This design was run with a modified .lib file in place of the original IHP SG13G2 PDK's. Gate delays, capacitances and power were changed (see the excerpt below), so these are not the results of the original IHP SG13G2. The PDK's .lef, .gds and wire RC files are unchanged.

<file path="config.mk">
export PLATFORM = ihp-sg13g2
export DESIGN_NAME = sector_serializer
export DESIGN_NICKNAME = d
export VERILOG_FILES = /design/src/rtl/sector_serializer_pkg.sv /design/src/rtl/sector_serializer_crc16_serial.sv /design/src/rtl/sector_serializer.sv
export SDC_FILE = /design/constraint.sdc
export NUM_CORES = 1
export LEC_CHECK = 0
export BUFFER_PORTS_ARGS = -buffer_cell sg13g2_buf_2
export CAP_MARGIN = 25
export CORE_MARGIN = 22
export CORE_UTILIZATION = 53
export DETAILED_ROUTE_END_ITERATION = 6
export LIB_FILES = /design/modified/sg13g2_stdcell_typ_1p20V_25C.lib
export PLACE_DENSITY = 0.78
export SLEW_MARGIN = 20
export SYNTH_ARGS = -nofsm -noshare
export SYNTH_HDL_FRONTEND = slang
export SYNTH_SLANG_ARGS = --single-unit
</file>
<file path="constraint.sdc">
create_clock -name i_clk2_5 -period 1.8 [get_ports i_clk2_5]
set_clock_uncertainty 0.1 [all_clocks]
set_input_delay 0.09 -clock i_clk2_5 [delete_from_list [all_inputs] [get_ports i_clk2_5]]
set_output_delay 0.09 -clock i_clk2_5 [all_outputs]
set_load 0.1 [all_outputs]
</file>
<file path="src/rtl/sector_serializer_pkg.sv">
// sector_serializer_pkg: shared types and constants for the sector serializer.
// The CRC state only exists when SECTOR_SERIALIZER_CRC_EN is defined.
package sector_serializer_pkg;

  typedef enum logic [2:0] {
    IDLE,
    GAP,
    PREAMBLE,
    SYNC,
    DATA,
`ifdef SECTOR_SERIALIZER_CRC_EN
    CRC,
`endif
    POSTAMBLE
  } ser_state_t;

  localparam logic [15:0] CRC16_POLY = 16'h1021;
  localparam logic [15:0] CRC16_INIT = 16'h0000;

  localparam int SECTOR_CYCLES = 3906;
  localparam int STROBE_CYCLES = 120;

  // Cycles from the first GAP cycle through the last POSTAMBLE cycle.
  function automatic int frame_cycles(input int gap_bits, input int preamble_bits,
                                      input int data_words, input int postamble_bits,
                                      input bit crc_en);
    return gap_bits + preamble_bits + 1 + 16 * data_words + (crc_en ? 16 : 0) + postamble_bits;
  endfunction

endpackage

</file>
<file path="src/rtl/sector_serializer_crc16_serial.sv">
// crc16_serial: bit-serial CRC-16/XMODEM (poly 0x1021, init 0, MSB first).
// Only compiled when SECTOR_SERIALIZER_CRC_EN is defined; the serializer
// carries no CRC hardware otherwise.
`ifdef SECTOR_SERIALIZER_CRC_EN
module crc16_serial
  import sector_serializer_pkg::*;
(
  input  logic        i_clk,
  input  logic        i_rst,
  input  logic        i_clr,
  input  logic        i_bit_en,
  input  logic        i_bit_in,
  output logic [15:0] o_crc
);

  logic [15:0] r_crc;
  logic        w_feedback;

  assign w_feedback = r_crc[15] ^ i_bit_in;
  assign o_crc      = r_crc;

  // Clear on frame launch, otherwise fold in one data bit per enabled cycle.
  always_ff @(posedge i_clk or posedge i_rst) begin
    if (i_rst) begin
      r_crc <= CRC16_INIT;
    end else if (i_clr) begin
      r_crc <= CRC16_INIT;
    end else if (i_bit_en) begin
      r_crc <= {r_crc[14:0], 1'b0} ^ (w_feedback ? CRC16_POLY : 16'h0000);
    end
  end

endmodule
`endif

</file>
<file path="src/rtl/sector_serializer.sv">
// sector_serializer: emits one sector frame (gap, preamble, sync, data,
// optional CRC, postamble) as NRZ on the 2.5 MHz bit clock, prefetching
// data words one ahead over a request/valid handshake.
// Optional feature macro: SECTOR_SERIALIZER_CRC_EN (appends a CRC-16 field).
module sector_serializer
  import sector_serializer_pkg::*;
#(
  parameter int DATA_WORDS     = 128,
  parameter int GAP_BITS       = 40,
  parameter int PREAMBLE_BITS  = 256,
  parameter int POSTAMBLE_BITS = 16
) (
  input  logic                             i_clk2_5,
  input  logic                             i_rst,
  input  logic                             i_en,
  input  logic                             i_sector_strobe,
  input  logic [4:0]                       i_sector,
  output logic                             o_word_req,
  output logic [4+$clog2(DATA_WORDS)-1:0]  o_word_addr,
  input  logic [15:0]                      i_word_data,
  input  logic                             i_word_valid,
  output logic                             o_read_data,
  output logic                             o_read_gate,
  output logic                             o_busy,
  output logic                             o_underrun
);

  localparam int IDX_W = (DATA_WORDS > 1) ? $clog2(DATA_WORDS) : 1;
  localparam logic [IDX_W-1:0] LAST_WORD = IDX_W'(DATA_WORDS - 1);
`ifdef SECTOR_SERIALIZER_CRC_EN
  localparam bit CRC_ON = 1'b1;
`else
  localparam bit CRC_ON = 1'b0;
`endif

  generate
    if (frame_cycles(GAP_BITS, PREAMBLE_BITS, DATA_WORDS, POSTAMBLE_BITS, CRC_ON)
          > SECTOR_CYCLES - STROBE_CYCLES
        || DATA_WORDS < 1 || DATA_WORDS > 128 || (DATA_WORDS & (DATA_WORDS - 1)) != 0
        || GAP_BITS < 1 || PREAMBLE_BITS < 1 || POSTAMBLE_BITS < 1) begin : g_bad_cfg
      $error("sector_serializer: frame does not fit in a sector or parameters are invalid");
    end
  endgenerate

  ser_state_t       r_state;
  logic             r_strobe_d;
  logic [3:0]       r_sector;
  logic [IDX_W-1:0] r_idx;
  logic [IDX_W-1:0] r_wcnt;
  logic [11:0]      r_cnt;
  logic [3:0]       r_bit;
  logic [14:0]      r_shift;
  logic [15:0]      r_buf;
  logic             r_buf_full;
  logic             r_pending;
  logic             r_word_req;
  logic             r_read_data;
  logic             r_read_gate;
  logic             r_busy;
  logic             r_underrun;

  logic             w_launch;
  logic             w_abort;
  logic             w_last_bit;
  logic             w_last_word;
  logic             w_word_start;
  logic [IDX_W-1:0] w_next_k;
  logic [15:0]      w_fetch_word;
  logic             w_data_bit;
  logic             w_unused_sector;

  assign w_unused_sector = i_sector[4];

  assign w_launch     = r_strobe_d & ~i_sector_strobe & i_en;
  assign w_abort      = ~i_en | ((r_state != IDLE) & ~r_strobe_d & i_sector_strobe);
  assign w_last_bit   = (r_bit == 4'd15);
  assign w_last_word  = (r_wcnt == LAST_WORD);
  assign w_word_start = (r_state == SYNC) || ((r_state == DATA) && w_last_bit && !w_last_word);
  assign w_next_k     = (r_state == SYNC) ? '0 : r_wcnt + 1'b1;
  assign w_fetch_word = r_buf_full ? r_buf : 16'h0000;
  assign w_data_bit   = w_word_start ? w_fetch_word[15] : r_shift[14];

`ifdef SECTOR_SERIALIZER_CRC_EN
  logic        w_shift_data;
  logic [15:0] w_crc;

  assign w_shift_data = w_word_start || ((r_state == DATA) && !w_last_bit);

  crc16_serial u_crc (
    .i_clk    (i_clk2_5),
    .i_rst    (i_rst),
    .i_clr    (w_launch),
    .i_bit_en (w_shift_data),
    .i_bit_in (w_data_bit),
    .o_crc    (w_crc)
  );
`endif

  generate
    if (DATA_WORDS == 1) begin : g_addr_single
      logic w_unused_idx;
      assign w_unused_idx = ^r_idx;
      assign o_word_addr  = r_sector;
    end else begin : g_addr_multi
      assign o_word_addr = {r_sector, r_idx};
    end
  endgenerate

  assign o_word_req  = r_word_req;
  assign o_read_data = r_read_data;
  assign o_read_gate = r_read_gate;
  assign o_busy      = r_busy;
  assign o_underrun  = r_underrun;

  // Frame sequencer: launch/abort, word prefetch, and registered serial outputs.
  always_ff @(posedge i_clk2_5 or posedge i_rst) begin
    if (i_rst) begin
      r_state     <= IDLE;
      r_strobe_d  <= 1'b0;
      r_sector    <= '0;
      r_idx       <= '0;
      r_wcnt      <= '0;
      r_cnt       <= '0;
      r_bit       <= '0;
      r_shift     <= '0;
      r_buf       <= '0;
      r_buf_full  <= 1'b0;
      r_pending   <= 1'b0;
      r_word_req  <= 1'b0;
      r_read_data <= 1'b0;
      r_read_gate <= 1'b0;
      r_busy      <= 1'b0;
      r_underrun  <= 1'b0;
    end else begin
      r_strobe_d <= i_sector_strobe;
      r_word_req <= 1'b0;
      if (w_abort) begin
        r_state     <= IDLE;
        r_busy      <= 1'b0;
        r_read_data <= 1'b0;
        r_read_gate <= 1'b0;
        r_pending   <= 1'b0;
        r_buf_full  <= 1'b0;
      end else if (w_launch) begin
        r_state     <= GAP;
        r_busy      <= 1'b1;
        r_read_data <= 1'b0;
        r_read_gate <= 1'b0;
        r_sector    <= i_sector[3:0];
        r_idx       <= '0;
        r_wcnt      <= '0;
        r_cnt       <= '0;
        r_word_req  <= 1'b1;
        r_pending   <= 1'b1;
        r_buf_full  <= 1'b0;
      end else begin
        if (r_pending && i_word_valid) begin
          r_buf      <= i_word_data;
          r_buf_full <= 1'b1;
          r_pending  <= 1'b0;
        end
        if (w_word_start) begin
          r_shift    <= w_fetch_word[14:0];
          r_bit      <= '0;
          r_wcnt     <= w_next_k;
          r_buf_full <= 1'b0;
          if (!r_buf_full) begin
            r_underrun <= 1'b1;
          end
          if (w_next_k != LAST_WORD) begin
            r_idx      <= w_next_k + 1'b1;
            r_word_req <= 1'b1;
            r_pending  <= 1'b1;
          end else begin
            r_pending <= 1'b0;
          end
        end
        case (r_state)
          IDLE: begin
          end
          GAP: begin
            if (r_cnt == 12'(GAP_BITS - 1)) begin
              r_state     <= PREAMBLE;
              r_read_gate <= 1'b1;
              r_read_data <= 1'b0;
              r_cnt       <= '0;
            end else begin
              r_cnt <= r_cnt + 1'b1;
            end
          end
          PREAMBLE: begin
            if (r_cnt == 12'(PREAMBLE_BITS - 1)) begin
              r_state     <= SYNC;
              r_read_data <= 1'b1;
            end else begin
              r_cnt <= r_cnt + 1'b1;
            end
          end
          SYNC: begin
            r_state     <= DATA;
            r_read_data <= w_data_bit;
          end
          DATA: begin
            if (w_last_bit && w_last_word) begin
`ifdef SECTOR_SERIALIZER_CRC_EN
              r_state     <= CRC;
              r_shift     <= w_crc[14:0];
              r_bit       <= '0;
              r_read_data <= w_crc[15];
`else
              r_state     <= POSTAMBLE;
              r_read_gate <= 1'b0;
              r_read_data <= 1'b0;
              r_cnt       <= '0;
`endif
            end else begin
              r_read_data <= w_data_bit;
              if (!w_last_bit) begin
                r_shift <= {r_shift[13:0], 1'b0};
                r_bit   <= r_bit + 1'b1;
              end
            end
          end
`ifdef SECTOR_SERIALIZER_CRC_EN
          CRC: begin
            if (w_last_bit) begin
              r_state     <= POSTAMBLE;
              r_read_gate <= 1'b0;
              r_read_data <= 1'b0;
              r_cnt       <= '0;
            end else begin
              r_read_data <= r_shift[14];
              r_shift     <= {r_shift[13:0], 1'b0};
              r_bit       <= r_bit + 1'b1;
            end
          end
`endif
          POSTAMBLE: begin
            if (r_cnt == 12'(POSTAMBLE_BITS - 1)) begin
              r_state <= IDLE;
              r_busy  <= 1'b0;
            end else begin
              r_cnt <= r_cnt + 1'b1;
            end
          end
          default: begin
            r_state <= IDLE;
          end
        endcase
      end
    end
  end

endmodule

</file>
<file path="ihp-sg13g2_excerpts/config.mk">
# Excerpt of ihp-sg13g2/config.mk
# The design's config.mk overrides what is set with ?=.
export DONT_USE_CELLS += \
sg13g2_lgcp_1 \
sg13g2_sighold \
sg13g2_slgcp_1 \
sg13g2_dfrbp_2
export MIN_ROUTING_LAYER    ?= Metal2
export MAX_ROUTING_LAYER    ?= Metal5
</file>
<file path="ihp-sg13g2_excerpts/tech.lef">
# Excerpt of ihp-sg13g2/lef/sg13g2_tech.lef
LAYER Metal2
  TYPE ROUTING ;
  DIRECTION VERTICAL ;
  PITCH 0.48 ;
  WIDTH 0.20 ;
END Metal2
LAYER Metal3
  TYPE ROUTING ;
  DIRECTION HORIZONTAL ;
  PITCH 0.42 ;
  WIDTH 0.20 ;
END Metal3
LAYER Metal4
  TYPE ROUTING ;
  DIRECTION VERTICAL ;
  PITCH 0.48 ;
  WIDTH 0.20 ;
END Metal4
LAYER Metal5
  TYPE ROUTING ;
  DIRECTION HORIZONTAL ;
  PITCH 0.42 ;
  WIDTH 0.20 ;
END Metal5
# Excerpt of ihp-sg13g2/lef/sg13g2_stdcell.lef
SITE CoreSite
  CLASS CORE ;
  SIZE 0.48 BY 3.78 ;
END CoreSite
</file>
<file path="ihp-sg13g2_excerpts/setRC.tcl">
# Excerpt of ihp-sg13g2/setRC.tcl
# kohm/um and pF/um, for estimates until the routed wires are extracted.
set_layer_rc -layer Metal2 -resistance 2.53519E-03 -capacitance 1.69121E-04
set_layer_rc -layer Metal3 -resistance 1.54329E-03 -capacitance 1.82832E-04
set_layer_rc -layer Metal4 -resistance 6.31424E-04 -capacitance 1.66454E-04
set_layer_rc -layer Metal5 -resistance 6.84051E-04 -capacitance 8.57431E-05
set_wire_rc -signal -resistance 2.07259E-03 -capacitance 1.73072E-04
set_wire_rc -clock -resistance 2.48603E-03 -capacitance 1.44812E-04
</file>
<file path="ihp-sg13g2_excerpts/modified/cells.lib">
/* Modified .lib (not the original IHP SG13G2 values) */
/* An excerpt, not the whole library; the values are the modified ones that the flow read. It holds,
   for a selection of cell families, the type with the most instances after synthesis (run 1). It
   also covers part of the worst setup path after layout (run 1). Delay tables are given for some
   arcs of that path, cut to the rows and columns near its slews and loads. Where several tables fit
   an arc's edges, the slowest sets its delay; tables that set no delay on this path are left out.
   Further tables are examples, with their first few index points only. Other cells, attributes and
   tables are omitted. */
/* /design/modified/sg13g2_stdcell_typ_1p20V_25C.lib (modified) */
library (sg13g2_stdcell_typ_1p20V_25C) {
  delay_model : table_lookup;
  capacitive_load_unit (1,pf);
  leakage_power_unit : "1pW";
  time_unit : "1ns";
  voltage_unit : "1V";
  nom_voltage : 1.2;
  power_lut_template (POWER_7x7ds1) {
    variable_1 : input_transition_time;
    variable_2 : total_output_net_capacitance;
  }
  lu_table_template (TIMING_DELAY_7x7ds1) {
    variable_1 : input_net_transition;
    variable_2 : total_output_net_capacitance;
  }
  power_lut_template (passive_POWER_7x1ds1) {
    variable_1 : input_transition_time;
  }
  cell (sg13g2_a21oi_1) {
    area : 9.072;
    cell_leakage_power : 198.045;
    pin (Y) {
      direction : "output";
      function : "!((A1*A2)+B1)";
      timing () {
        related_pin : "A1";
        timing_sense : negative_unate;
        timing_type : combinational;
        cell_rise (TIMING_DELAY_7x7ds1) {
          index_1 ("0.0186, 0.0966, 0.174");
          index_2 ("0.001, 0.0234");
          values ( \
            "0.0548849, 0.209083", \
            "0.0849979, 0.24706", \
            "0.101482, 0.278989" \
          );
        }
      }
    }
    pin (A1) {
      direction : "input";
      capacitance : 0.00217002;
    }
    pin (A2) {
      direction : "input";
      capacitance : 0.00219563;
    }
    pin (B1) {
      direction : "input";
      capacitance : 0.00207237;
    }
  }
  cell (sg13g2_and3_1) {
    area : 12.7008;
    cell_leakage_power : 145.195;
    pin (X) {
      direction : "output";
      function : "(A*B*C)";
      timing () {
        related_pin : "C";
        timing_sense : positive_unate;
        timing_type : combinational;
        cell_rise (TIMING_DELAY_7x7ds1) {
          index_1 ("0.0186, 0.0966");
          index_2 ("0.039, 0.0648, 0.108");
          values ( \
            "0.184617, 0.244123, 0.343403", \
            "0.209176, 0.268748, 0.367923" \
          );
        }
      }
    }
    pin (A) {
      direction : "input";
      capacitance : 0.00169893;
    }
    pin (B) {
      direction : "input";
      capacitance : 0.00168465;
    }
    pin (C) {
      direction : "input";
      capacitance : 0.00169006;
    }
  }
  cell (sg13g2_buf_1) {
    area : 7.2576;
    pin (X) {
      direction : "output";
      function : "A";
      timing () {
        related_pin : "A";
        timing_sense : positive_unate;
        timing_type : combinational;
        cell_fall (TIMING_DELAY_7x7ds1) {
          index_1 ("0.0186, 0.0966");
          index_2 ("0.0234, 0.039, 0.0648");
          values ( \
            "0.0852339, 0.112791, 0.158133", \
            "0.112287, 0.139897, 0.185275" \
          );
        }
      }
    }
    pin (A) {
      direction : "input";
      capacitance : 0.00156174;
    }
  }
  cell (sg13g2_buf_2) {
    area : 9.072;
    cell_leakage_power : 157.944;
    pin (X) {
      direction : "output";
      function : "A";
    }
    pin (A) {
      direction : "input";
      capacitance : 0.00180729;
    }
  }
  cell (sg13g2_dfrbpq_1) {
    area : 48.9888;
    cell_leakage_power : 658.566;
    pin (Q) {
      direction : "output";
      function : "IQ";
      timing () {
        related_pin : "CLK";
        timing_sense : non_unate;
        timing_type : rising_edge;
        cell_fall (TIMING_DELAY_7x7ds1) {
          index_1 ("0.0186, 0.0966");
          index_2 ("0.001, 0.0234");
          values ( \
            "0.172799, 0.234212", \
            "0.214921, 0.276475" \
          );
        }
      }
    }
    pin (CLK) {
      direction : "input";
      capacitance : 0.00213265;
      internal_power () {
        rise_power (passive_POWER_7x1ds1) {
          index_1 ("0.0186, 0.0966");
          values ( \
            "0.00806416, 0.00778216" \
          );
        }
      }
    }
    pin (D) {
      direction : "input";
      capacitance : 0.00109311;
    }
    pin (RESET_B) {
      direction : "input";
      capacitance : 0.00391673;
    }
    ff (IQ,IQN) {
      clear : "RESET_B'";
      clocked_on : "CLK";
      next_state : "D";
    }
  }
  cell (sg13g2_inv_1) {
    area : 5.4432;
    cell_leakage_power : 108.996;
    pin (Y) {
      direction : "output";
      function : "!(A)";
      timing () {
        related_pin : "A";
        timing_sense : negative_unate;
        timing_type : combinational;
        cell_rise (TIMING_DELAY_7x7ds1) {
          index_1 ("0.0186, 0.0966");
          index_2 ("0.001, 0.0234");
          values ( \
            "0.0265285, 0.109517", \
            "0.0513851, 0.164319" \
          );
        }
      }
    }
    pin (A) {
      direction : "input";
      capacitance : 0.00212191;
    }
  }
  cell (sg13g2_mux2_1) {
    area : 18.144;
    cell_leakage_power : 290.68;
    pin (X) {
      direction : "output";
      function : "(!S*A0)+(S*A1)";
      timing () {
        related_pin : "S";
        timing_sense : negative_unate;
        timing_type : combinational;
        when : "(A0 * !A1)";
        cell_fall (TIMING_DELAY_7x7ds1) {
          index_1 ("0.0966, 0.174");
          index_2 ("0.001, 0.0234");
          values ( \
            "0.202951, 0.280836", \
            "0.228054, 0.305801" \
          );
        }
      }
      internal_power () {
        related_pin : "S";
        rise_power (POWER_7x7ds1) {
          index_1 ("0.0186, 0.0966, 0.174");
          index_2 ("0.001, 0.0234, 0.039");
          values ( \
            "0.00771525, 0.00803876, 0.00806214", \
            "0.00763762, 0.00794472, 0.00799436", \
            "0.0076111, 0.00785802, 0.00791038" \
          );
        }
      }
    }
    pin (A0) {
      direction : "input";
      capacitance : 0.00280836;
    }
    pin (A1) {
      direction : "input";
      capacitance : 0.00291346;
    }
    pin (S) {
      direction : "input";
      capacitance : 0.00510081;
    }
  }
  cell (sg13g2_nand2_1) {
    area : 7.2576;
    cell_leakage_power : 118.619;
    pin (Y) {
      direction : "output";
      function : "!(A*B)";
      timing () {
        related_pin : "A";
        timing_sense : negative_unate;
        timing_type : combinational;
        cell_rise (TIMING_DELAY_7x7ds1) {
          index_1 ("0.0186, 0.0966");
          index_2 ("0.001, 0.0234, 0.039");
          values ( \
            "0.0245354, 0.0938091, 0.140504", \
            "0.047202, 0.139874, 0.188234" \
          );
        }
      }
    }
    pin (A) {
      direction : "input";
      capacitance : 0.00202015;
    }
    pin (B) {
      direction : "input";
      capacitance : 0.00208468;
    }
  }
  cell (sg13g2_nor2_1) {
    area : 7.2576;
    cell_leakage_power : 70.485;
    pin (Y) {
      direction : "output";
      function : "!(A+B)";
    }
    pin (A) {
      direction : "input";
      capacitance : 0.00206766;
    }
    pin (B) {
      direction : "input";
      capacitance : 0.00198496;
    }
  }
  cell (sg13g2_nor2_2) {
    area : 10.8864;
    pin (Y) {
      direction : "output";
      function : "!(A+B)";
      timing () {
        related_pin : "B";
        timing_sense : negative_unate;
        timing_type : combinational;
        cell_rise (TIMING_DELAY_7x7ds1) {
          index_1 ("0.0186, 0.0966, 0.174");
          index_2 ("0.001, 0.0234");
          values ( \
            "0.0338564, 0.108256", \
            "0.0562275, 0.145234", \
            "0.0677391, 0.176158" \
          );
        }
      }
    }
    pin (A) {
      direction : "input";
      capacitance : 0.00394626;
    }
    pin (B) {
      direction : "input";
      capacitance : 0.00381094;
    }
  }
  cell (sg13g2_o21ai_1) {
    area : 9.072;
    cell_leakage_power : 106.378;
    pin (Y) {
      direction : "output";
      function : "!((A1+A2)*B1)";
      timing () {
        related_pin : "A1";
        timing_sense : negative_unate;
        timing_type : combinational;
        cell_fall (TIMING_DELAY_7x7ds1) {
          index_1 ("0.0966, 0.174");
          index_2 ("0.001, 0.0234");
          values ( \
            "0.0944437, 0.227756", \
            "0.115953, 0.266124" \
          );
        }
      }
      internal_power () {
        related_pin : "B1";
        rise_power (POWER_7x7ds1) {
          index_1 ("0.0186, 0.0966, 0.174");
          index_2 ("0.001, 0.0234");
          values ( \
            "0.0012946, 0.00168719", \
            "0.00117737, 0.00150676", \
            "0.00129071, 0.00139619" \
          );
        }
      }
    }
    pin (A1) {
      direction : "input";
      capacitance : 0.00232637;
    }
    pin (A2) {
      direction : "input";
      capacitance : 0.00230501;
    }
    pin (B1) {
      direction : "input";
      capacitance : 0.00221464;
    }
  }
  cell (sg13g2_or2_1) {
    area : 9.072;
    cell_leakage_power : 166.598;
    pin (X) {
      direction : "output";
      function : "(A+B)";
      timing () {
        related_pin : "A";
        timing_sense : positive_unate;
        timing_type : combinational;
        cell_rise (TIMING_DELAY_7x7ds1) {
          index_1 ("0.0186, 0.0966, 0.174");
          index_2 ("0.001, 0.0234");
          values ( \
            "0.0563667, 0.122341", \
            "0.0935304, 0.160028", \
            "0.117497, 0.184864" \
          );
        }
      }
    }
    pin (A) {
      direction : "input";
      capacitance : 0.00254281;
    }
    pin (B) {
      direction : "input";
      capacitance : 0.00236603;
    }
  }
  cell (sg13g2_xor2_1) {
    area : 14.5152;
    cell_leakage_power : 218.084;
    pin (X) {
      direction : "output";
      function : "(A^B)";
      timing () {
        related_pin : "A";
        timing_sense : non_unate;
        timing_type : combinational;
        cell_rise (TIMING_DELAY_7x7ds1) {
          index_1 ("0.0186, 0.0966");
          index_2 ("0.001, 0.0234");
          values ( \
            "0.0475682, 0.15444", \
            "0.0707451, 0.181251" \
          );
        }
      }
    }
    pin (A) {
      direction : "input";
      capacitance : 0.00396424;
    }
    pin (B) {
      direction : "input";
      capacitance : 0.00354357;
    }
  }
}
</file>
# results with the modified .lib
### Use of the excerpt's cells after synthesis (run 1)

Cells by type
* dfrbpq_1: count 76, area 3723.1 µm²
* o21ai_1: count 54, area 489.9 µm²
* nand2_1: count 38, area 275.8 µm²
* mux2_1: count 28, area 508.0 µm²
* a21oi_1: count 27, area 244.9 µm²
* nor2_1: count 20, area 145.2 µm²
* inv_1: count 14, area 76.2 µm²
* buf_2: count 12, area 108.9 µm²
* xor2_1: count 7, area 101.6 µm²
* and3_1: count 7, area 88.9 µm²
* buf_1: count 6, area 43.5 µm²
* or2_1: count 4, area 36.3 µm²
* nor2_2: count 2, area 21.8 µm²
* types not in the excerpt (19): count 101, area 1169.7 µm²
* all cells: count 396, area 7033.8 µm²

### Slew, load and delay along the final worst setup path (run 1)

Extracted parasitics: loads include the wires, and delays are computed at the effective capacitance, not at the whole load.

* path kind: flip-flop to flip-flop
* clock arrival at the launching flip-flop: 0.2187 ns

Arc by arc
* dfrbpq_1: arc CLK to Q, transitions rise to fall, wire delay to the input 0.0000 ns, slew at the input 0.0213 ns, load 0.0172 pF, cell delay 0.2185 ns, output arrival 0.4372 ns
* buf_1: arc A to X, transitions fall to fall, wire delay to the input 0.0001 ns, slew at the input 0.0679 ns, load 0.0252 pF, cell delay 0.1053 ns, output arrival 0.5427 ns
* nor3_1: arc A to Y, transitions fall to rise, wire delay to the input 0.0002 ns, slew at the input 0.0665 ns, load 0.0059 pF, cell delay 0.1482 ns, output arrival 0.6911 ns
* o21ai_1: arc A1 to Y, transitions rise to fall, wire delay to the input 0.0000 ns, slew at the input 0.1246 ns, load 0.0040 pF, cell delay 0.1208 ns, output arrival 0.8119 ns
* buf_2: arc A to X, transitions fall to fall, wire delay to the input 0.0000 ns, slew at the input 0.0690 ns, load 0.0151 pF, cell delay 0.0818 ns, output arrival 0.8938 ns
* nor2_2: arc B to Y, transitions fall to rise, wire delay to the input 0.0002 ns, slew at the input 0.0286 ns, load 0.0142 pF, cell delay 0.0816 ns, output arrival 0.9756 ns
* and3_1: arc C to X, transitions rise to rise, wire delay to the input 0.0002 ns, slew at the input 0.0842 ns, load 0.0517 pF, cell delay 0.2340 ns, output arrival 1.2098 ns
* buf_1: arc A to X, transitions rise to rise, wire delay to the input 0.0005 ns, slew at the input 0.1802 ns, load 0.0411 pF, cell delay 0.1742 ns, output arrival 1.3845 ns
* mux2_1: arc S to X, transitions rise to fall, wire delay to the input 0.0011 ns, slew at the input 0.1366 ns, load 0.0046 pF, cell delay 0.2284 ns, output arrival 1.6140 ns

* data arrival time: 1.6140 ns
* required time: 1.7828 ns
* setup slack: 0.1688 ns

# results with the modified .lib
==> impl_metrics.csv, run 1 <==
group,metric,value,unit
clock_tree,root_buffer,"buf_4",
die,core.rowCount,30,
power_and_ir_drop,vdd_drop_max,6.22,mV
final_layout,nFillCells,632,
setup_path,rr_worst_depth,8,
sta,period_needed,1.63,ns
global_routing,grt_pass1_vias,3252,
logic_synthesis,ys_seq_elements,76,
place,numPortBuffers,40,
sta,hold_slack,0.0287,ns
die,dieWidth,159,um
clock_tree,clk_latency,0.22,ns
logic_synthesis,synth_top_area_share,52.9,%
clock_tree,clk_path_buf_depth,2,
die,die_h,159,um
logic_synthesis,seq_area_frac_synth,52.9,%
power_and_ir_drop,pwr-share-seq,57.0,%
detailed_routing,drtIter0Drc,115,
setup_path,r2r_end,"r_buf[6]",
setup_path,cp_data_required_time,1.78,ns
clock_tree,path_clk_slew,0.02,ns
logic_synthesis,synth_cell_types,32,
global_routing,antenna_found_initial,0,
sta,finalSetupViolCount,0,
sta,drv_fanout,1,
global_routing,grt_pass1_wl,19800,um
power_and_ir_drop,clkPwrFrac,33.8,%
final_layout,drive_above_1_share,13.8,%
clock_tree,tritoncts,"done",
logic_synthesis,synth_area_leaders,"dfrbpq_1 53%, mux2_1 7.2%, o21ai_1 7.0%",
setup_path,startpoint_type,"flop",
min_path,hold_class,"primary input to flop",
die,n_tap_cell,0,
power_and_ir_drop,p_per_area,400,nW/um^2
power_and_ir_drop,power_switching,0.000582,W
detailed_routing,drt_wl_total,12200,um
power_and_ir_drop,p_int,0.00271,W
clock_tree,cts_resized,0,
die,ios,42,
clock_tree,cts_made_buffers,17,
sta,post-route-worst-setup-slack,0.169,ns
job,max_cap_viol_count,0,
die,initial_utilization,54.1,%
sta,max_freq,613,MHz
place,dpl-instance-area,7430,um^2
die,core_area,13000,um^2
detailed_routing,wl_metal3,5260,um
detailed_routing,vias,3198,
place,place_ws,0.146,ns
sta,max_slew.worst_pin.slew,0.334,ns
logic_synthesis,netlist_area,7030,um^2
setup_path,path_class,"flop to flop",
run_status,status,"finished, violations left",
power_and_ir_drop,swShare,17.7,%
power_and_ir_drop,p_leak,378,nW
sta,relSlewSlack,86.7,%
global_routing,grt_use_total,6.68,%
sta,rsz0062_at_grt,"no",
clock_tree,htree_levels,4,
logic_synthesis,yosys_warnings,1,
global_routing,grt_max_degree,17,
detailed_routing,wl_metal2,6590,um
final_layout,nets,525,
sta,tns,0,ns
detailed_routing,drt_first_pass_iters,4,
min_path,min-delay-start,"i_en",
logic_synthesis,syn_avg_cell_area,17.8,um^2
detailed_routing,route.antenna.remaining_nets,0,
logic_synthesis,synth_cells,396,
place,dp_hpwl,8900,um
detailed_routing,routedWlPerCell,24.3,um
setup_path,path_max_fanout,8,
die,dieArea,25300,um^2
detailed_routing,viasPerCell,6.38,
sta,min_period_over_period,90.6,%
power_and_ir_drop,total_power,0.00329,W
logic_synthesis,postSynthNetCount,422,
detailed_routing,drc_errors,0,
sta,slew_violations,0,
min_path,min_to,"r_state[1]",
logic_synthesis,yosys.area.top_type,"dfrbpq_1",
clock_tree,cts.sinks,76,
setup_path,cp-end-kind,"flop",
setup_path,cp-startpoint,"r_state[0]",
setup_path,critPathArrivalTime,1.61,ns
setup_path,rrSetupSlack,0.17,ns
detailed_routing,dr_wl_metal4,301,um
sta,finalHoldViolations,0,
power_and_ir_drop,comb_power_share,9.3,%
final_layout,area_delta_synth_final,17.1,%
run_status,failed_checks,"fanout limit",
setup_path,r2r_start,"r_state[0]",
place,gp_congestion,0.505,
min_path,hold_depth,3,
final_layout,design_area,8240,um^2
global_routing,grt_overflow,0,
final_layout,antenna_cells,0,
[power groups by stage]
stage	logic, W	clock network [W]	registers (W)
5_1_grt	0.000331	0.00119	0.00189
2_1_floorplan	0.000120	0	0.00195
3_5_place_dp	0.000270	0	0.00189
6_report	0.000306	0.00111	0.00188
3_3_place_gp	0.000263	0	0.00188
4_1_cts	0.000304	0.00113	0.00188
[layer usage]
metal   part of all wire, %  up-vias  track usage, %
Metal3                   43       69            10.5
Metal2                   54     1460            17.0
Metal5                0.058        -               0
Metal1                    -     1666               -
Metal4                  2.5        3               0
[worst max path at each step]
stage,to,slack (ns),cells after the start
finish,r_buf[6],0.17,8
global route,r_buf[6],0.01,8
floorplan,o_busy,0.03,1
global placement,r_shift[4],0.22,7
detailed placement,r_shift[5],0.15,7
CTS,r_buf[6],0.11,7
[cells in the mapped netlist]
master,n
a21o_1,6
a21o_2,2
a21oi_1,27
a221oi_1,2
a22oi_1,16
and2_1,6
and3_1,7
and3_2,1
and4_1,6
buf_1,6
buf_2,12
buf_4,4
buf_8,3
dfrbpq_1,76
inv_1,14
inv_8,1
mux2_1,28
nand2_1,38
nand2b_1,9
nand3_1,15
nand3b_1,4
nand4_1,7
nor2_1,20
nor2_2,2
nor2b_1,5
nor3_1,7
nor4_2,1
o21ai_1,54
or2_1,4
or3_1,1
xnor2_1,5
xor2_1,7
[kinds of logic after synthesis]
| kind of cell | Yosys count | synth area share (%) |
|---|---|---|
| AND/OR/NAND/NOR | 133 | 17.2 |
| AO/OA/AOI/OAI | 107 | 14.8 |
| flip-flops | 76 | 52.9 |
| buffers and inverters | 40 | 5.34 |
| multiplexers | 28 | 7.22 |
| XOR/XNOR | 12 | 2.48 |
[metrics by stage]
stage	utilization, %	instances
5_1_grt	63.3	501
2_1_floorplan	-	396
4_1_cts	63.0	496
3_5_place_dp	57.1	453
6_report	63.3	501
3_3_place_gp	57.1	453
[cells in the final DEF, fill, tap and decap left out, drive strengths merged]
master and instances:
nand2b 9, a221oi 2, nand3 15, a21o 8, nor2 22, dlygate4sd3 22, nor2b 5, and3 8
and4 6, o21ai 54, or2 4, buf 104, mux2 28, or3 1, a21oi 27, nand3b 4
xor2 7, dfrbpq 76, xnor2 5, inv 19, nand4 7, nor3 7, a22oi 16, nor4 1
nand2 38, and2 6
[repair_timing]
| item | 4_1_cts | 5_1_grt |
|---|---|---|
| endpoints found under the setup margin | 0 | 13 |
| setup buffers | 0 | 5 |
| endpoints found under the hold margin | 23 | 0 |
| hold buffers | 22 | 0 |
[cell type report]
type | instances | area, um^2 | area share [%]
Sequential cell | 76 | 3720 | 45.2
Multi-Input combinational cell | 280 | 2940 | 35.6
Timing Repair Buffer | 109 | 1070 | 13.0
Clock buffer | 17 | 392 | 4.76
Inverter | 15 | 94.3 | 1.15
Clock inverter | 4 | 21.8 | 0.264
[worst max-delay path: stages (launching register included)]
cell and delay [ns]:
dfrbpq_1 0.22, buf_1 0.11, nor3_1 0.15, o21ai_1 0.12, buf_2 0.08, nor2_2 0.08, and3_1 0.23, buf_1 0.17
mux2_1 0.23
[registers in the layout, indices dropped and copies added (netlist names)]
register     count
r_state          3
r_shift         15
o_word_req       1
o_underrun       1
o_read_data      1
r_buf_full       1
r_wcnt           7
r_buf           16
r_pending        1
o_read_gate      1
r_idx            7
r_sector         4
o_busy           1
r_strobe_d       1
r_bit            4
r_cnt           12
Note: power is estimated with default switching activity, not from simulation.
==> inputs of run 2 (changes only) <==
- CORE_UTILIZATION: 53 -> 29
- PLACE_DENSITY: 0.78 -> unset
# results with the modified .lib
==> run 2 against run 1 <==
Net effect:
- the flow still finishes with violations (fanout limit)
- register-to-register slack about the same
- fmax down 0.22%
- critical path depth fell by 1
- die area rose by 57%
- global-route usage decreased by 2.2 points
- utilization decreased by 28 points
- sequential power about the same
- critical endpoint is now r_shift[6]
==> impl_metrics.csv, run 2 (same netlist as run 1, synthesis figures left out) <==
group,metric,value,unit
clock_tree,cts_setup_buffers,0,
setup_path,r2r_end,"r_shift[6]",
job,max_cap_viol_count,0,
die,ios,42,
detailed_routing,viasPerCell,6.55,
final_layout,drive_above_1_share,13.2,%
die,n_tap_cell,0,
place,dpl-instance-area,7390,um^2
detailed_routing,drt_first_pass_iters,4,
final_layout,antenna_cells,0,
setup_path,crit_chain,"and4_1 > nand3_1 > o21ai_1 > and3_1 > buf_1 > a22oi_1 > o21ai_1",
sta,rsz0062_at_grt,"no",
final_layout,area_delta_synth_final,21.1,%
sta,max_slew.worst_pin.slew,0.330,ns
global_routing,antenna_found_initial,0,
min_path,hold_depth,3,
global_routing,grt_pass1_wl,20400,um
final_layout,design_area,8520,um^2
setup_path,critPathArrivalTime,1.57,ns
final_layout,layout_common_cells,"76 x dfrbpq_1, 54 x o21ai_1, 41 x buf_2, 38 x nand2_1, 36 x buf_1",
detailed_routing,drtIter0Drc,168,
clock_tree,cts.sinks,76,
clock_tree,htree_levels,4,
detailed_routing,route.antenna.remaining_nets,0,
run_status,status,"finished, violations left",
clock_tree,cts_made_buffers,17,
sta,relSlewSlack,86.8,%
die,core.rowCount,41,
min_path,min-delay-start,"i_en",
min_path,min_to,"r_state[1]",
setup_path,rr_worst_depth,7,
final_layout,nets,515,
power_and_ir_drop,p_leak,1080,nW
sta,period_needed,1.63,ns
global_routing,grt_pass1_vias,3217,
detailed_routing,drc_errors,0,
setup_path,cp-end-kind,"flop",
detailed_routing,drt_wl_total,12900,um
place,dp_hpwl,9550,um
clock_tree,cts_hold_buf,21,
clock_tree,path_clk_slew,0.02,ns
final_layout,largest-register,"r_buf",
detailed_routing,vias,3214,
final_layout,top_regs,"r_buf (16), r_shift (15), r_cnt (12)",
die,dieWidth,200,um
clock_tree,root_buffer,"buf_8",
global_routing,grt_overflow,0,
setup_path,path_class,"flop to flop",
sta,finalHoldViolations,0,
clock_tree,clk_latency,0.19,ns
clock_tree,cts_resized,0,
die,initial_utilization,29.2,%
setup_path,r2r_start,"r_bit[0]",
clock_tree,clk_path_buf_depth,2,
die,die_h,200,um
setup_path,startpoint_type,"flop",
global_routing,grt_use_total,4.48,%
setup_path,rrSetupSlack,0.17,ns
setup_path,cp_data_required_time,1.73,ns
setup_path,max_stage_delay,0.25,ns
sta,min_period_over_period,90.8,%
sta,finalSetupViolCount,0,
place,numPortBuffers,40,
final_layout,final_core_util,35.3,%
power_and_ir_drop,vdd_drop_max,10.6,mV
final_layout,largest_register_ffs,16,
final_layout,stdcell_count,491,
die,core_area,24100,um^2
place,placedCellCount,448,
power_and_ir_drop,total_power,0.00413,W
run_status,failed_checks,"fanout limit",
power_and_ir_drop,p_per_area,484,nW/um^2
die,dieArea,39900,um^2
clock_tree,tritoncts,"done",
sta,max_freq,612,MHz
detailed_routing,routedWlPerCell,26.3,um
setup_path,path_max_fanout,8,
final_layout,nFillCells,1534,
setup_path,critPathSlowestCell,"dfrbpq_1",
sta,tns,0,ns
min_path,hold_class,"primary input to flop",
sta,drv_fanout,1,
sta,slew_violations,0,
setup_path,crit_top_cell,"o21ai_1",
global_routing,grt_max_degree,17,
final_layout,final_common_cell,"dfrbpq_1",
place,gp_congestion,0.475,
-- run 2: cell count changes in the layout (fill, tap and decap cells not counted), sizes merged --
cell,change
buf,-10
-- run 2: report_power, final --
group	switching, W	internal [W]
logic	0.000165	0.000138
clock network	0.000450	0.00149
registers	0.0000605	0.00182
total	0.000675	0.00345
-- run 2: metrics by stage --
step | setup slack (ns) | hold WS [ns]
after floorplan | 0.0326 | 0.0261
after global placement | 0.256 | 0.0906
after detailed placement | 0.194 | 0.0917
after CTS | 0.191 | 0.00122
after global routing | 0.0410 | 0.0471
final | 0.165 | 0.0386
-- run 2: cell type report --
type | instances | area (um^2) | share of cell area (%)
sequential | 76 | 3720 | 43.7
multi-input combinational | 280 | 2940 | 34.5
timing repair buffer | 99 | 992 | 11.7
clock buffer | 17 | 749 | 8.80
inverter | 15 | 94.3 | 1.11
clock inverter | 4 | 21.8 | 0.256
-- run 2: critical path, delay by kind of cell, from the launching register on --
| kind | cells | cell delay (ns) |
|---|---|---|
| simple gates | 3 | 0.51 |
| compound gates | 3 | 0.46 |
| flops | 1 | 0.25 |
| buf+inv | 1 | 0.15 |
-- run 2: worst max path at each step --
stage	startpoint	end	slack (ns)	depth (start not counted)
4_1_cts	r_bit[0]	r_shift[5]	0.19	7
5_1_grt	r_bit[0]	r_wcnt[5]	0.04	7
3_5_place_dp	r_bit[0]	r_shift[5]	0.19	7
2_1_floorplan	i_rst	o_busy	0.03	1
3_3_place_gp	r_wcnt[2]	r_shift[14]	0.26	8
6_report	r_bit[0]	r_shift[6]	0.17	7
-- run 2: routing by layer --
metal	GRT usage (%)	wire (um)
Metal5	0	4
Metal3	6.75	5530
Metal2	11.6	7060
Metal4	0.147	301
==> inputs of run 3 (changes only) <==
- PLACE_DENSITY: unset -> 0.55
# results with the modified .lib
==> run 3 against run 2 <==
Net effect:
- the run still ends with fanout limit unresolved
- critical path depth increased by 5
- global-route usage about the same
- fmax up 0.14%
- worst setup slack gained 0.0023 ns
- via count decreased by 1.9%
- wire length fell by 0.22%
- register-to-register slack is essentially flat
- critical endpoint is now r_cnt[3]
==> impl_metrics.csv, run 3 (same netlist as run 1, synthesis figures left out) <==
group,metric,value,unit
run_status,status,"finished, violations left",
run_status,failed_checks,"fanout limit",
detailed_routing,drt_first_pass_iters,4,
global_routing,antenna_found_initial,0,
setup_path,cp_data_required_time,1.75,ns
global_routing,grt_overflow,0,
global_routing,grt_pass1_vias,3236,
power_and_ir_drop,comb_power_share,7.2,%
setup_path,critPathArrivalTime,1.58,ns
global_routing,grt_max_degree,17,
die,n_tap_cell,0,
die,dieArea,39900,um^2
die,die_h,200,um
setup_path,path_class,"flop to flop",
clock_tree,clk_latency,0.19,ns
sta,min_period_over_period,90.7,%
die,core.rowCount,41,
clock_tree,cts_made_buffers,17,
detailed_routing,drtIter0Drc,195,
final_layout,final_common_cell,"dfrbpq_1",
detailed_routing,route.antenna.remaining_nets,0,
final_layout,drive_above_1_share,13.2,%
sta,period_needed,1.63,ns
sta,finalSetupViolCount,0,
power_and_ir_drop,p_leak,1080,nW
min_path,hold_class,"primary input to flop",
place,dp_hpwl,9460,um
clock_tree,clk_path_buf_depth,2,
sta,max_slew.worst_pin.slew,0.275,ns
final_layout,largest_register_ffs,16,
clock_tree,cts.sinks,76,
power_and_ir_drop,swShare,16.3,%
detailed_routing,viasPerCell,6.30,
sta,post-route-worst-setup-slack,0.168,ns
die,initial_utilization,29.2,%
sta,relSlewSlack,89.0,%
final_layout,nets,525,
die,ios,42,
job,max_cap_viol_count,0,
final_layout,antenna_cells,0,
power_and_ir_drop,clkPwrFrac,47.2,%
sta,tns,0,ns
sta,hold_slack,0.0105,ns
clock_tree,htree_levels,4,
sta,finalHoldViolations,0,
final_layout,design_area,8580,um^2
clock_tree,cts_resized,0,
detailed_routing,routedWlPerCell,25.7,um
clock_tree,path_clk_slew,0.02,ns
place,place_ws,0.185,ns
detailed_routing,vias,3154,
detailed_routing,drt_wl_total,12900,um
setup_path,startpoint_type,"flop",
sta,slew_violations,0,
final_layout,layout_common_cells,"76 x dfrbpq_1, 54 x o21ai_1, 46 x buf_1, 42 x buf_2, 38 x nand2_1",
place,numPortBuffers,40,
final_layout,largest-register,"r_buf",
clock_tree,root_buffer,"buf_8",
final_layout,area_delta_synth_final,22.0,%
power_and_ir_drop,p_int,0.00345,W
power_and_ir_drop,pwr-share-seq,45.6,%
power_and_ir_drop,power_switching,0.000669,W
clock_tree,tritoncts,"done",
sta,max_freq,613,MHz
place,gp_congestion,0.477,
final_layout,top_regs,"r_buf (16), r_shift (15), r_cnt (12)",
die,core_area,24100,um^2
detailed_routing,drc_errors,0,
power_and_ir_drop,p_per_area,480,nW/um^2
power_and_ir_drop,vdd_drop_max,6.10,mV
global_routing,grt_pass1_wl,20400,um
setup_path,cp-end-kind,"flop",
global_routing,grt_use_total,4.53,%
sta,drv_fanout,1,
setup_path,path_max_fanout,5,
power_and_ir_drop,total_power,0.00412,W
die,dieWidth,200,um
place,dpl-instance-area,7390,um^2
run 3: timing repair:
| item | CTS | global route |
|---|---|---|
| setup buffers | 0 | 11 |
| hold endpoints to repair | 22 | 0 |
| endpoints found under the setup margin | 0 | 1 |
| hold buffers | 21 | 0 |
run 3: worst max-delay path, cell delays in order (launching register included):
cell and delay (ns):
dfrbpq_1 0.21, nor4_2 0.25, nand4_1 0.16, buf_1 0.10, buf_1 0.05, buf_1 0.05, buf_1 0.05, buf_1 0.05
buf_1 0.05, o21ai_1 0.09, a21oi_1 0.13, a21oi_1 0.12, a21oi_1 0.08
run 3: path summary, 6_finish.rpt:
path	from	endpoint	slack (ns)	cells past startpoint
worst min register to register	r_shift[8]	r_shift[8]	0.21	2
max in group asynchronous	i_rst	r_buf[15]	1.00	5
min in group asynchronous	i_rst	r_shift[6]	0.18	2
worst max register to register	r_cnt[10]	r_cnt[3]	0.17	12
worst min-delay path	i_word_data[5]	r_buf[5]	0.01	2
worst max-delay path	r_cnt[10]	r_cnt[3]	0.17	12
run 3: area by class of cell:
class	count	area [um^2]
Fill cell	1508	15500
Sequential cell	76	3720
Multi-Input combinational cell	280	2940
Timing Repair Buffer	109	1060
Clock buffer	17	749
Inverter	15	94.3
Clock inverter	4	21.8
run 3: power groups by stage:
stage | logic, W | clock network, W | registers (W)
2_1_floorplan | 0.000120 | 0 | 0.00195
3_3_place_gp | 0.000268 | 0 | 0.00189
3_5_place_dp | 0.000270 | 0 | 0.00189
4_1_cts | 0.000303 | 0.00198 | 0.00188
5_1_grt | 0.000324 | 0.00204 | 0.00189
6_report | 0.000298 | 0.00194 | 0.00188
run 3: per-stage QoR:
step / std cells / utilization, %
5_1_grt: 501 / 35.6
3_3_place_gp: 448 / 30.7
3_5_place_dp: 448 / 30.7
4_1_cts: 490 / 35.3
6_report: 501 / 35.6
2_1_floorplan: 396 / -
run 3: metal layers:
layer | routed length [um] | vias up | share of wire (%) | global-route usage [%]
Metal5 | 46 | - | 0.36 | 0
Metal1 | - | 1663 | - | -
Metal2 | 6750 | 1437 | 52 | 10.9
Metal3 | 5820 | 51 | 45 | 7.58
Metal4 | 247 | 3 | 1.9 | 0
